$ cat config.mk
export PLATFORM = ihp-sg13g2
export DESIGN_NAME = predicate_speculation_tracker_flat
export DESIGN_NICKNAME = d
export VERILOG_FILES = /design/src/rtl/predicate_speculation_tracker_pkg.sv /design/src/rtl/predicate_speculation_tracker_if.sv /design/src/rtl/predicate_speculation_tracker_spec_entry_fifo.sv /design/src/rtl/predicate_speculation_tracker.sv /design/src/flat_wrapper.sv
export SDC_FILE = /design/constraint.sdc
export NUM_CORES = 1
export LEC_CHECK = 0
export BUFFER_PORTS_ARGS = -buffer_cell sg13g2_buf_2
export CAP_MARGIN = 10
export CELL_PAD_IN_SITES_DETAIL_PLACEMENT = 1
export CELL_PAD_IN_SITES_GLOBAL_PLACEMENT = 2
export CORE_MARGIN = 20
export CORE_UTILIZATION = 38
export CTS_CLUSTER_DIAMETER = 30
export CTS_CLUSTER_SIZE = 5
export DETAILED_ROUTE_END_ITERATION = 16
export PLACE_DENSITY = 0.93
export SLEW_MARGIN = 0
export SYNTH_ARGS = -nofsm -noshare
export SYNTH_HDL_FRONTEND = slang
export SYNTH_SLANG_ARGS = --single-unit
export TNS_END_PERCENT = 50
$ cat constraint.sdc
create_clock -name clock -period 2 [get_ports clock]
set_input_delay 0.4 -clock clock [delete_from_list [all_inputs] [get_ports clock]]
set_output_delay 0.4 -clock clock [all_outputs]
set_load 0.05 [all_outputs]
$ cat src/rtl/predicate_speculation_tracker_pkg.sv
// Shared types and constants for the predicate speculation tracker slice.
package predicate_speculation_tracker_pkg;

  localparam int TIA_NUM_PREDICATES = 8;
  localparam int TIA_DI_WIDTH       = 6;
  localparam int DEFAULT_DEPTH      = 4;
  localparam int PRED_IW            = $clog2(TIA_NUM_PREDICATES);

  typedef struct packed {
    logic [PRED_IW-1:0] index;
    logic               value;
  } spec_entry_t;

  typedef enum logic {
    TRACK = 1'b0,
    FLUSH = 1'b1
  } tracker_state_t;

endpackage

$ cat src/rtl/predicate_speculation_tracker_if.sv
// Issue/datapath-facing bundle of the speculation tracker; master drives, slave is the tracker.
interface predicate_speculation_tracker_if
  import predicate_speculation_tracker_pkg::*;
#(
  parameter int NUM_PREDICATES = TIA_NUM_PREDICATES,
  parameter int DEPTH          = DEFAULT_DEPTH,
  parameter int DI_WIDTH       = TIA_DI_WIDTH
);
  localparam int IW = $clog2(NUM_PREDICATES);
  localparam int CW = $clog2(DEPTH) + 1;

  logic                      enable;
  logic                      spec_valid;
  logic                      spec_ready;
  logic [IW-1:0]             spec_index;
  logic                      spec_value;
  logic                      resolve_valid;
  logic [DI_WIDTH-1:0]       resolve_di;
  logic                      resolve_value;
  logic                      mispredict;
  logic [IW-1:0]             mispredict_index;
  logic                      corrected_value;
  logic [NUM_PREDICATES-1:0] pending_mask;
  logic [CW-1:0]             outstanding;
  logic                      protocol_error;

  modport master (
    output enable, spec_valid, spec_index, spec_value,
           resolve_valid, resolve_di, resolve_value,
    input  spec_ready, mispredict, mispredict_index, corrected_value,
           pending_mask, outstanding, protocol_error
  );

  modport slave (
    input  enable, spec_valid, spec_index, spec_value,
           resolve_valid, resolve_di, resolve_value,
    output spec_ready, mispredict, mispredict_index, corrected_value,
           pending_mask, outstanding, protocol_error
  );

endinterface

$ cat src/rtl/predicate_speculation_tracker_spec_entry_fifo.sv
// Circular buffer of speculation entries; count alone tells full from empty.
module spec_entry_fifo
  import predicate_speculation_tracker_pkg::*;
#(
  parameter int DEPTH = DEFAULT_DEPTH
) (
  input  logic                      clock,
  input  logic                      reset,
  input  logic                      push,
  input  spec_entry_t               push_entry,
  input  logic                      pop,
  input  logic                      clear,
  output spec_entry_t               head_entry,
  output logic [$clog2(DEPTH):0]    count,
  output logic [DEPTH-1:0]          live,
  output spec_entry_t               entries [DEPTH]
);

  localparam int PW = $clog2(DEPTH);
  localparam int CW = PW + 1;

  spec_entry_t   mem [DEPTH];
  logic [PW-1:0] head_q;
  logic [PW-1:0] tail_q;
  logic [CW-1:0] count_q;

  // Clear wins over push/pop so a squashing resolve drops any same-cycle push.
  always_ff @(posedge clock) begin
    if (!reset) begin
      head_q  <= '0;
      tail_q  <= '0;
      count_q <= '0;
    end else if (clear) begin
      head_q  <= '0;
      tail_q  <= '0;
      count_q <= '0;
    end else begin
      if (push) begin
        mem[tail_q] <= push_entry;
        tail_q      <= tail_q + 1'b1;
      end
      if (pop) begin
        head_q <= head_q + 1'b1;
      end
      case ({push, pop})
        2'b10:   count_q <= count_q + 1'b1;
        2'b01:   count_q <= count_q - 1'b1;
        default: count_q <= count_q;
      endcase
    end
  end

  always_comb begin
    logic [PW-1:0] offset;
    offset = '0;
    for (int i = 0; i < DEPTH; i++) begin
      offset  = PW'(i) - head_q;
      live[i] = (CW'(offset) < count_q);
    end
  end

  assign head_entry = mem[head_q];
  assign count      = count_q;
  assign entries    = mem;

endmodule

$ cat src/rtl/predicate_speculation_tracker.sv
// Checks datapath predicate writes against the predictions issued speculatively; squashes on mispredict.
module predicate_speculation_tracker
  import predicate_speculation_tracker_pkg::*;
#(
  parameter int NUM_PREDICATES = TIA_NUM_PREDICATES,
  parameter int DEPTH          = DEFAULT_DEPTH
) (
  input logic                             clock,
  input logic                             reset,
  predicate_speculation_tracker_if.slave  bus
);

  localparam int IW = $clog2(NUM_PREDICATES);
  localparam int CW = $clog2(DEPTH) + 1;

  tracker_state_t state_q;
  tracker_state_t state_d;

  spec_entry_t   head_entry;
  spec_entry_t   push_entry;
  spec_entry_t   entries [DEPTH];
  logic [CW-1:0] count;
  logic [DEPTH-1:0] live;

  logic resolve_fire;
  logic fifo_empty;
  logic head_match;
  logic resolve_correct;
  logic resolve_wrong_index;
  logic resolve_mispredict;
  logic resolve_empty;
  logic fifo_push;
  logic fifo_pop;
  logic spec_ready;

  logic          mispredict_q;
  logic [IW-1:0] mispredict_index_q;
  logic          corrected_value_q;
  logic          protocol_error_q;
  logic [NUM_PREDICATES-1:0] pending_mask;

  logic unused_di_bits;
  assign unused_di_bits = ^bus.resolve_di[TIA_DI_WIDTH-1:IW];

  assign resolve_fire        = bus.enable && (state_q == TRACK) && bus.resolve_valid;
  assign fifo_empty          = (count == '0);
  assign head_match          = (bus.resolve_di[IW-1:0] == head_entry.index[IW-1:0]);
  assign resolve_empty       = resolve_fire && fifo_empty;
  assign resolve_wrong_index = resolve_fire && !fifo_empty && !head_match;
  assign resolve_correct     = resolve_fire && !fifo_empty && head_match &&
                               (bus.resolve_value == head_entry.value);
  assign resolve_mispredict  = resolve_fire && !fifo_empty && head_match &&
                               (bus.resolve_value != head_entry.value);

  assign fifo_pop   = resolve_correct || resolve_wrong_index;
  assign fifo_push  = bus.spec_valid && spec_ready && !resolve_mispredict;
  assign push_entry = '{index: PRED_IW'(bus.spec_index), value: bus.spec_value};

  spec_entry_fifo #(.DEPTH(DEPTH)) u_fifo (
    .clock      (clock),
    .reset      (reset),
    .push       (fifo_push),
    .push_entry (push_entry),
    .pop        (fifo_pop),
    .clear      (resolve_mispredict),
    .head_entry (head_entry),
    .count      (count),
    .live       (live),
    .entries    (entries)
  );

  always_ff @(posedge clock) begin
    if (!reset) begin
      state_q <= TRACK;
    end else begin
      state_q <= state_d;
    end
  end

  always_comb begin
    state_d = state_q;
    case (state_q)
      TRACK:   if (resolve_mispredict) state_d = FLUSH;
      FLUSH:   if (bus.enable) state_d = TRACK;
      default: state_d = TRACK;
    endcase
  end

  // A pop in the same cycle frees a slot, so a full FIFO can still accept.
  always_comb begin
    spec_ready = 1'b0;
    if (bus.enable && (state_q == TRACK)) begin
      spec_ready = (count < CW'(DEPTH)) || fifo_pop;
    end
  end

  always_ff @(posedge clock) begin
    if (!reset) begin
      mispredict_q       <= 1'b0;
      mispredict_index_q <= '0;
      corrected_value_q  <= 1'b0;
      protocol_error_q   <= 1'b0;
    end else begin
      mispredict_q <= resolve_mispredict;
      if (resolve_mispredict) begin
        mispredict_index_q <= head_entry.index[IW-1:0];
        corrected_value_q  <= bus.resolve_value;
      end
      if (resolve_empty || resolve_wrong_index) begin
        protocol_error_q <= 1'b1;
      end
    end
  end

  always_comb begin
    pending_mask = '0;
    for (int i = 0; i < DEPTH; i++) begin
      if (live[i]) pending_mask[entries[i].index[IW-1:0]] = 1'b1;
    end
  end

  assign bus.spec_ready       = spec_ready;
  assign bus.mispredict       = mispredict_q && bus.enable;
  assign bus.mispredict_index = mispredict_index_q;
  assign bus.corrected_value  = corrected_value_q;
  assign bus.pending_mask     = pending_mask;
  assign bus.outstanding      = count;
  assign bus.protocol_error   = protocol_error_q;

endmodule
$ cat src/flat_wrapper.sv
// flat-port wrapper written by rule: the top's interface ports become plain ports
module predicate_speculation_tracker_flat import predicate_speculation_tracker_pkg::*;
#(
  parameter int NUM_PREDICATES = TIA_NUM_PREDICATES,
  parameter int DEPTH          = DEFAULT_DEPTH
)
  (clock, reset, bus_enable, bus_spec_valid, bus_spec_index, bus_spec_value, bus_resolve_valid, bus_resolve_di, bus_resolve_value, bus_spec_ready, bus_mispredict, bus_mispredict_index, bus_corrected_value, bus_pending_mask, bus_outstanding, bus_protocol_error);
  predicate_speculation_tracker_if #(.NUM_PREDICATES(NUM_PREDICATES), .DEPTH(DEPTH)) bus_i ();
  input logic clock;
  input logic reset;
  input wire logic [$bits(bus_i.enable)-1:0] bus_enable;
  input wire logic [$bits(bus_i.spec_valid)-1:0] bus_spec_valid;
  input wire logic [$bits(bus_i.spec_index)-1:0] bus_spec_index;
  input wire logic [$bits(bus_i.spec_value)-1:0] bus_spec_value;
  input wire logic [$bits(bus_i.resolve_valid)-1:0] bus_resolve_valid;
  input wire logic [$bits(bus_i.resolve_di)-1:0] bus_resolve_di;
  input wire logic [$bits(bus_i.resolve_value)-1:0] bus_resolve_value;
  output wire logic [$bits(bus_i.spec_ready)-1:0] bus_spec_ready;
  output wire logic [$bits(bus_i.mispredict)-1:0] bus_mispredict;
  output wire logic [$bits(bus_i.mispredict_index)-1:0] bus_mispredict_index;
  output wire logic [$bits(bus_i.corrected_value)-1:0] bus_corrected_value;
  output wire logic [$bits(bus_i.pending_mask)-1:0] bus_pending_mask;
  output wire logic [$bits(bus_i.outstanding)-1:0] bus_outstanding;
  output wire logic [$bits(bus_i.protocol_error)-1:0] bus_protocol_error;
  assign bus_i.enable = bus_enable;
  assign bus_i.spec_valid = bus_spec_valid;
  assign bus_i.spec_index = bus_spec_index;
  assign bus_i.spec_value = bus_spec_value;
  assign bus_i.resolve_valid = bus_resolve_valid;
  assign bus_i.resolve_di = bus_resolve_di;
  assign bus_i.resolve_value = bus_resolve_value;
  assign bus_spec_ready = bus_i.spec_ready;
  assign bus_mispredict = bus_i.mispredict;
  assign bus_mispredict_index = bus_i.mispredict_index;
  assign bus_corrected_value = bus_i.corrected_value;
  assign bus_pending_mask = bus_i.pending_mask;
  assign bus_outstanding = bus_i.outstanding;
  assign bus_protocol_error = bus_i.protocol_error;
  predicate_speculation_tracker #(.NUM_PREDICATES(NUM_PREDICATES), .DEPTH(DEPTH)) u_core (.clock(clock), .reset(reset), .bus(bus_i));
endmodule
==> results of run 1 <==
## cell type report
type                       count  share of cell area
multi-input combinational    174               0.450
sequential                    30               0.343
timing repair buffer          53               0.113
tie                           30              0.0507
clock buffer                   9              0.0304
inverter                       8              0.0101
clock inverter                 2             0.00254
## worst paths after layout
| check | cells past startpoint | from | to |
|---|---|---|---|
| worst max-delay path | 8 | u_core.u_fifo.head_q[1] | bus_pending_mask[6] |
| worst min-delay path | 1 | u_core.u_fifo.entries[12] | u_core.u_fifo.entries[12] |
| worst max register to register | 7 | u_core.u_fifo.head_q[0] | u_core.u_fifo.entries[13] |
| worst min register to register | 1 | u_core.u_fifo.entries[12] | u_core.u_fifo.entries[12] |
## state kept, by name (all words and copies together), names as in the netlist
signal and count:
u_core.u_fifo.entries 16, u_core.bus.mispredict_index 3, u_core.u_fifo.count 3, u_core.u_fifo.head_q 2, u_core.u_fifo.tail_q 2, u_core.bus.corrected_value 1, u_core.bus.protocol_error 1, u_core.mispredict_q 1
u_core.state_q 1
## cell usage in the layout, fill, tap and decap left out, drive strengths merged, types with 7 or more instances in the layout
master	n
o21ai	17
buf	62
mux2	20
nor2b	11
a21oi	9
and2	13
nor2	17
nand3	20
nand2	10
nand4	9
tiehi	30
nand2b	14
inv	10
dfrbpq	30
a22oi	7
## cell families (layout without fill, tap and decap cells)
logic type      after synthesis  count (layout)  synth area share
simple gates                110             110             0.274
flops                        30              30             0.405
buf+inv                      22              72            0.0630
mux                          24              24             0.142
other cells                   1              30           0.00200
xor+xnor                      6               6            0.0240
compound gates               34              34            0.0900
## metrics by stage
step,instances,area [um2]
2_1_floorplan,256,3840
3_3_place_gp,290,4060
3_5_place_dp,290,4060
4_1_cts,303,4230
5_1_grt,306,4290
6_report,306,4290
## what timing repair did
item	4_1_cts	5_1_grt
resized for setup	3	10
setup endpoints to repair	9	9
cloned	0	0
setup buffers	2	3
pin swaps	1	3
endpoints found under the hold margin	0	0
## critical path, stage by stage (launching register included)
cell and delay [ps]:
dfrbpq_2 230, buf_2 130, buf_1 120, a22oi_1 80, o21ai_1 150, nor2b_2 180, nand3_1 140, nand4_1 110
buf_4 150
## metal layers
layer	wire, um	part of all wire	track usage	vias up
Metal4	88	0.011	0	0
Metal1	-	-	-	949
Metal5	0	0	0	-
Metal3	3260	0.41	0.0840	30
Metal2	4610	0.58	0.162	859
## report_power, final
group | total (uW) | internal [uW] | switching [uW]
clock network | 327 | 167 | 159
registers | 955 | 895 | 60.6
logic | 266 | 120 | 145
==> results.sh, run 1 <==
export IMPL_status="completed"
export IMPL_synth_top_area_share=0.405
export IMPL_reg2reg_slack_ps=290
export IMPL_grt_max_degree=9
export IMPL_area_delta_synth_final_pct=18.3
export IMPL_seq_area_um2=1470
export IMPL_hp_class="reg2reg"
export IMPL_drv_fanout=0
export IMPL_drive_gt1_frac=0.163
export IMPL_grt_usage=0.0589
export IMPL_synth_top_area_cell="dfrbpq_1"
export IMPL_yosysUniqueCellTypes=27
export IMPL_grt_pass1_vias=1963
export IMPL_finalSetupViolations=0
export IMPL_drv_cap=0
export IMPL_synthTopCellsByCount="dfrbpq_1, mux2_1, nand3_1"
export IMPL_cp_max_fo=7
export IMPL_power_uw=1550
export IMPL_hold_ws_ps=326
export IMPL_vias_per_cell=6.01
export IMPL_clk_pin_slew_ps=40
export IMPL_fmax_ghz=0.527
export IMPL_cts_tree="done"
export IMPL_multi_input_area_um2=1930
export IMPL_die_area_um2=19000
export IMPL_drc=0
export IMPL_final_period_utilization=0.950
export IMPL_synthCells=227
export IMPL_start_kind="flip-flop"
export IMPL_crit_required_ps=1600
export IMPL_synth_most_common_cell="dfrbpq_1"
export IMPL_yosysSeqAreaShare=0.405
export IMPL_setup_tns_ps=0
export IMPL_postLayoutCoreUtil=0.466
export IMPL_taps=0
export IMPL_hold_violations=0
export IMPL_antenna_found_initial=0
export IMPL_wl_um=7960
export IMPL_synth_warnings=1
export IMPL_drtIter0Drc=126
export IMPL_timing_final_ws_setup_ps=101
export IMPL_portBuffers=30
export IMPL_first_pass_iters=4
export IMPL_crit_arrival_ps=1500
export IMPL_diodes=0
export IMPL_dpl_worst_slack_ps=112
export IMPL_ys_flop_type="dfrbpq_1"
export IMPL_fillerInstances=668
export IMPL_io_pins=34
export IMPL_clockBufferDepth=2
export IMPL_ant_nets=0
export IMPL_min_period_ps=1900
export IMPL_core_um2=9210
export IMPL_rows=25
export IMPL_chipWidth_um=138
export IMPL_avgSynthCellArea_um2=16.0
export IMPL_ctsHoldBuffers=0
export IMPL_worst_slew_pin_slew_ps=338
export IMPL_cts_root_buf="buf_4"
export IMPL_wire_per_inst_um=26.0
export IMPL_die_h_um=138
export IMPL_gp_congestion=0.506
export IMPL_nets=322
export IMPL_ys_seq_elements=30
export IMPL_insertion_delay_ps=220
export IMPL_p_leak_uw=0.296
export IMPL_crit_type="reg2out"
export IMPL_hpwlAfterDp_um=6140
export IMPL_slew_violations=0
export IMPL_ctsHtreeMaxLevel=3
export IMPL_netlist_area_um2=3630
export IMPL_skew_ps=4.12
export IMPL_gr_total_overflow=0
export IMPL_cts_sinks=30
export IMPL_vias=1838
export IMPL_cp_end_kind="output port"
export IMPL_vdd_ir_drop_max_mv=1.87
export IMPL_synth_top_cells_by_area="dfrbpq_1, mux2_1, nand3_1, o21ai_1, mux4_1"
export IMPL_grt_pass1_wl_um=12600
export IMPL_power_density_nw_per_um2=361
export IMPL_initial_core_util=0.394
export IMPL_cts_made_buffers=9
export IMPL_slew_headroom=0.865
Note: power is estimated with default switching activity, not from simulation.
==> run 2, diff against run 1 <==
--- a/config.mk
+++ b/config.mk
@@ -10,11 +10,12 @@
 export CELL_PAD_IN_SITES_DETAIL_PLACEMENT = 1
 export CELL_PAD_IN_SITES_GLOBAL_PLACEMENT = 2
 export CORE_MARGIN = 20
-export CORE_UTILIZATION = 38
+export CORE_UTILIZATION = 39
+export CTS_BUF_LIST = sg13g2_buf_8
 export CTS_CLUSTER_DIAMETER = 30
 export CTS_CLUSTER_SIZE = 5
 export DETAILED_ROUTE_END_ITERATION = 16
-export PLACE_DENSITY = 0.93
+export PLACE_DENSITY = 0.95
 export SLEW_MARGIN = 0
 export SYNTH_ARGS = -nofsm -noshare
 export SYNTH_HDL_FRONTEND = slang
==> results.sh, run 2 (synthesis gave the netlist of run 1 again) <==
export IMPL_cpMaxStageDelayCell="mux4_1"
export IMPL_drtIter0Drc=45
export IMPL_metal4_length_um=85
export IMPL_skew_ps=4.94
export IMPL_wl_um=7640
export IMPL_cp_max_fo=8
export IMPL_drc=0
export IMPL_timing_critical_path_cells="mux4_1, xnor2_1, nand4_1, buf_1, a21oi_1, nor3_1, buf_2"
export IMPL_largest_register_ffs=16
export IMPL_antenna_found_initial=0
export IMPL_metal2_length_um=4550
export IMPL_start_kind="flip-flop"
export IMPL_taps=0
export IMPL_min_period_ps=1870
export IMPL_cts_root_buf="buf_8"
export IMPL_hpwlAfterDp_um=5920
export IMPL_hold_violations=0
export IMPL_cp_end_kind="output port"
export IMPL_ctsHoldBuffers=0
export IMPL_chipWidth_um=136
export IMPL_clk_pin_slew_ps=30
export IMPL_fmax_ghz=0.534
export IMPL_drv_fanout=0
export IMPL_finalSetupViolations=0
export IMPL_io_pins=34
export IMPL_cts_sinks=30
export IMPL_p_leak_uw=0.266
export IMPL_vias=1757
export IMPL_cts_made_buffers=9
export IMPL_crit_arrival_ps=1470
export IMPL_dp_cells=289
export IMPL_hp_start="u_core.u_fifo.entries[4]"
export IMPL_ant_nets=0
export IMPL_grt_max_degree=9
export IMPL_route_metal3_wl_um=3000
export IMPL_drv_cap=0
export IMPL_r2r_end="u_core.u_fifo.entries[6]"
export IMPL_fillerInstances=626
export IMPL_slew_headroom=0.867
export IMPL_nets=318
export IMPL_wire_per_inst_um=25.3
export IMPL_final_cells=302
export IMPL_area_delta_synth_final_pct=18.3
export IMPL_reg2reg_slack_ps=320
export IMPL_setup_tns_ps=0
export IMPL_diodes=0
export IMPL_initial_core_util=0.416
export IMPL_layout_commonest_cell="buf_2"
export IMPL_status="completed"
export IMPL_grt_usage=0.0596
export IMPL_vdd_ir_drop_max_mv=4.34
export IMPL_portBuffers=30
export IMPL_final_period_utilization=0.936
export IMPL_worst_slew_pin_slew_ps=335
export IMPL_crit_required_ps=1600
export IMPL_rsz0062_at_grt="no"
export IMPL_die_area_um2=18600
export IMPL_hold_depth=1
export IMPL_hp_class="reg2reg"
export IMPL_worstRegToRegCells=6
export IMPL_mostFrequentLayoutCells="buf_2, tiehi, dfrbpq_1"
export IMPL_clockBufferDepth=2
export IMPL_gp_congestion=0.472
export IMPL_drive_gt1_frac=0.139
export IMPL_die_h_um=136
export IMPL_grt_pass1_wl_um=12200
export IMPL_hold_path_end="u_core.u_fifo.entries[4]"
export IMPL_insertion_delay_ps=170
export IMPL_rows=24
export IMPL_grt_pass1_vias=1884
export IMPL_reg2reg_from="u_core.u_fifo.head_q[0]"
export IMPL_crit_type="reg2out"
export IMPL_core_um2=8710
export IMPL_power_density_nw_per_um2=403
export IMPL_slew_violations=0
export IMPL_max_stage_delay_ps=300
export IMPL_first_pass_iters=4
export IMPL_cts_tree="done"
export IMPL_ctsHtreeMaxLevel=3
export IMPL_vias_per_cell=5.82
export IMPL_gr_total_overflow=0
-- run 2: changes by cell type in the layout (fill, tap and decap cells not counted), sizes merged --
cell | previous run | this run
buf | 62 | 58
-- run 2: stage by stage --
stage	power (uW)	setup WS, ps	utilization	hold WS (ps)	instance area [um2]
after floorplan	1140	43.2	-	291	3840
after global placement	1210	217	0.465	305	4050
after detailed placement	1220	199	0.465	314	4050
after CTS	1740	2.48	0.490	324	4270
after global routing	1800	21.5	0.493	332	4290
final	1730	128	0.493	321	4290
-- run 2: report_power, final --
| group | total [uW] | internal, uW | switching (uW) |
|---|---|---|---|
| combinational | 259 | 115 | 144 |
| sequential | 955 | 897 | 58.1 |
| clock | 516 | 332 | 183 |
-- run 2: layout make-up --
class	count	area, um2	area share
Multi-Input combinational cell	174	1920	0.448
Sequential cell	30	1470	0.343
Timing Repair Buffer	49	414	0.0964
Tie cell	30	218	0.0507
Clock buffer	9	212	0.0495
Inverter	8	43.5	0.0101
Clock inverter	2	10.9	0.00254
-- run 2: worst max-delay path: cells and delay by family (launching register included) --
kind | cells | cell delay, ps
compound gates | 1 | 110
flops | 1 | 270
mux | 1 | 300
buf+inv | 2 | 340
simple gates | 2 | 150
xor+xnor | 1 | 130
-- run 2: what timing repair did --
action                                  in CTS  in global routing
endpoints found under the hold margin        0                  0
endpoints found under the setup margin       0                  9
setup buffers                                0                  2
gates resized for setup                      0                  2
-- run 2: layer usage --
metal / GRT usage / up-vias / share of wire
Metal3: 0.0818 / 12 / 0.39
Metal2: 0.167 / 800 / 0.60
Metal1: - / 945 / -
Metal5: 0 / - / 0
Metal4: 0 / 0 / 0.011
-- run 2: how the worst max path moves through the flow --
stage                                        from              to  cells past startpoint
after global routing      u_core.u_fifo.head_q[0]  bus_spec_ready                      7
after global placement    u_core.u_fifo.head_q[0]  bus_spec_ready                      7
after CTS                 u_core.u_fifo.head_q[0]  bus_spec_ready                      7
final                     u_core.u_fifo.head_q[0]  bus_spec_ready                      7
after floorplan           u_core.u_fifo.head_q[0]  bus_spec_ready                      9
after detailed placement  u_core.u_fifo.head_q[0]  bus_spec_ready                      7
==> run 3, diff against run 2 <==
--- a/config.mk
+++ b/config.mk
@@ -15,7 +15,7 @@
 export CTS_CLUSTER_DIAMETER = 30
 export CTS_CLUSTER_SIZE = 5
 export DETAILED_ROUTE_END_ITERATION = 16
-export PLACE_DENSITY = 0.95
+export PLACE_DENSITY_LB_ADDON = 0.1
 export SLEW_MARGIN = 0
 export SYNTH_ARGS = -nofsm -noshare
 export SYNTH_HDL_FRONTEND = slang
==> constraint.sdc (replaced) <==
create_clock -name clock -period 2 [get_ports clock]
set_input_delay 0.3 -clock clock [delete_from_list [all_inputs] [get_ports clock]]
set_output_delay 0.3 -clock clock [all_outputs]
set_load 0.05 [all_outputs]
==> results.sh, run 3 (synthesis gave the netlist of run 1 again) <==
export IMPL_status="completed"
export IMPL_initial_core_util=0.416
export IMPL_ctsHtreeMaxLevel=3
export IMPL_ant_nets=0
export IMPL_hold_violations=0
export IMPL_antenna_found_initial=0
export IMPL_crit_type="reg2out"
export IMPL_clk_pin_slew_ps=20
export IMPL_start_kind="flip-flop"
export IMPL_diodes=0
export IMPL_cp_end_kind="output port"
export IMPL_hpwlAfterDp_um=5900
export IMPL_insertion_delay_ps=170
export IMPL_area_delta_synth_final_pct=18.4
export IMPL_grt_usage=0.0607
export IMPL_rows=24
export IMPL_fillerInstances=613
export IMPL_route_metal3_wl_um=3350
export IMPL_hp_class="reg2reg"
export IMPL_vias=1753
export IMPL_clkPwrFrac=0.298
export IMPL_cp_max_fo=7
export IMPL_drive_gt1_frac=0.132
export IMPL_core_um2=8710
export IMPL_power_density_nw_per_um2=400
export IMPL_reg2reg_slack_ps=380
export IMPL_pwr_share_seq=0.555
export IMPL_p_leak_uw=0.269
export IMPL_drc=0
export IMPL_cts_sinks=30
export IMPL_finalSetupViolations=0
export IMPL_min_period_ps=1800
export IMPL_skew_ps=4.05
export IMPL_wire_per_inst_um=25.0
export IMPL_vdd_ir_drop_max_mv=2.62
export IMPL_metal4_length_um=193
export IMPL_worst_slew_pin_slew_ps=270
export IMPL_power_net_switching_uw=374
export IMPL_grt_pass1_vias=1853
export IMPL_postCtsSetupBuffers=0
export IMPL_fin_area_um2=4290
export IMPL_dpl_instance_area_um2=4070
export IMPL_taps=0
export IMPL_rsz0062_at_grt="no"
export IMPL_mostFrequentLayoutCells="buf_2, tiehi, dfrbpq_1"
export IMPL_setup_tns_ps=0
export IMPL_slew_violations=0
export IMPL_slew_headroom=0.892
export IMPL_startpoint="u_core.u_fifo.head_q[1]"
export IMPL_vias_per_cell=5.79
export IMPL_crit_arrival_ps=1500
export IMPL_cts_root_buf="buf_8"
export IMPL_power_uw=1720
export IMPL_cts_resized=0
export IMPL_gr_total_overflow=0
export IMPL_nets=319
export IMPL_largest_register_ffs=16
export IMPL_drv_cap=0
export IMPL_wl_um=7580
export IMPL_crit_required_ps=1700
export IMPL_final_period_utilization=0.902
export IMPL_swShare=0.218
export IMPL_die_h_um=136
export IMPL_die_area_um2=18600
export IMPL_drtIter0Drc=85
export IMPL_p_int_uw=1340
export IMPL_hp_start="u_core.u_fifo.entries[8]"
export IMPL_drv_fanout=0
export IMPL_gp_congestion=0.481
export IMPL_ctsHoldBuffers=0
export IMPL_first_pass_iters=4
export IMPL_chipWidth_um=136
export IMPL_cts_made_buffers=9
export IMPL_grt_max_degree=9
export IMPL_clockBufferDepth=2
export IMPL_io_pins=34
export IMPL_cts_tree="done"
export IMPL_fmax_ghz=0.554
export IMPL_grt_pass1_wl_um=12000
export IMPL_hold_ws_ps=319
export IMPL_portBuffers=30
export IMPL_share_comb_of_total_power=0.148
export IMPL_metal2_length_um=4040
export IMPL_reg2reg_from="u_core.u_fifo.head_q[1]"
export IMPL_top_layer_used="Metal4"
[run 3: cell types whose count changed in the layout (fill, tap and decap cells not counted)]
cell / before / now
buf_2: 32 / 30
buf_1: 17 / 20
[run 3: cell type report]
class / instances / area (um2) / share of cell area
Multi-Input combinational cell: 174 / 1920 / 0.447
Clock inverter: 2 / 10.9 / 0.00253
Inverter: 8 / 43.5 / 0.0101
Tie cell: 30 / 218 / 0.0507
Sequential cell: 30 / 1470 / 0.343
Timing Repair Buffer: 50 / 417 / 0.0972
Clock buffer: 9 / 212 / 0.0494
[run 3: routing by layer]
layer   vias up  GRT usage
Metal1      943          -
Metal5        -          0
Metal3       23     0.0973
Metal2      787      0.152
Metal4        0          0
[run 3: critical path: stages, from the launching register on]
cell and delay (ps):
dfrbpq_1 230, buf_1 150, o21ai_1 130, a221oi_1 130, o21ai_1 270, nand2b_1 140
nand4_1 120, buf_2 170
[run 3: per-stage QoR]
step,std cells,util,setup WS (ps)
global route,303,0.493,39.7
floorplan,256,-,143
CTS,303,0.493,82.4
finish,303,0.493,196
detailed placement,292,0.467,273
global placement,292,0.467,292
[run 3: power by group through the flow]
stage | Clock, uW | Combinational (uW) | Sequential (uW)
floorplan | 0 | 201 | 942
detailed placement | 0 | 252 | 960
global placement | 0 | 250 | 961
finish | 511 | 253 | 953
global route | 551 | 279 | 962
CTS | 524 | 254 | 954
[run 3: final timing paths]
| kind | endpoint | depth (start not counted) |
|---|---|---|
| max | bus_pending_mask[7] | 7 |
| min | u_core.u_fifo.entries[8] | 1 |
| max reg2reg | u_core.u_fifo.entries[4] | 8 |
| min reg2reg | u_core.u_fifo.entries[8] | 1 |
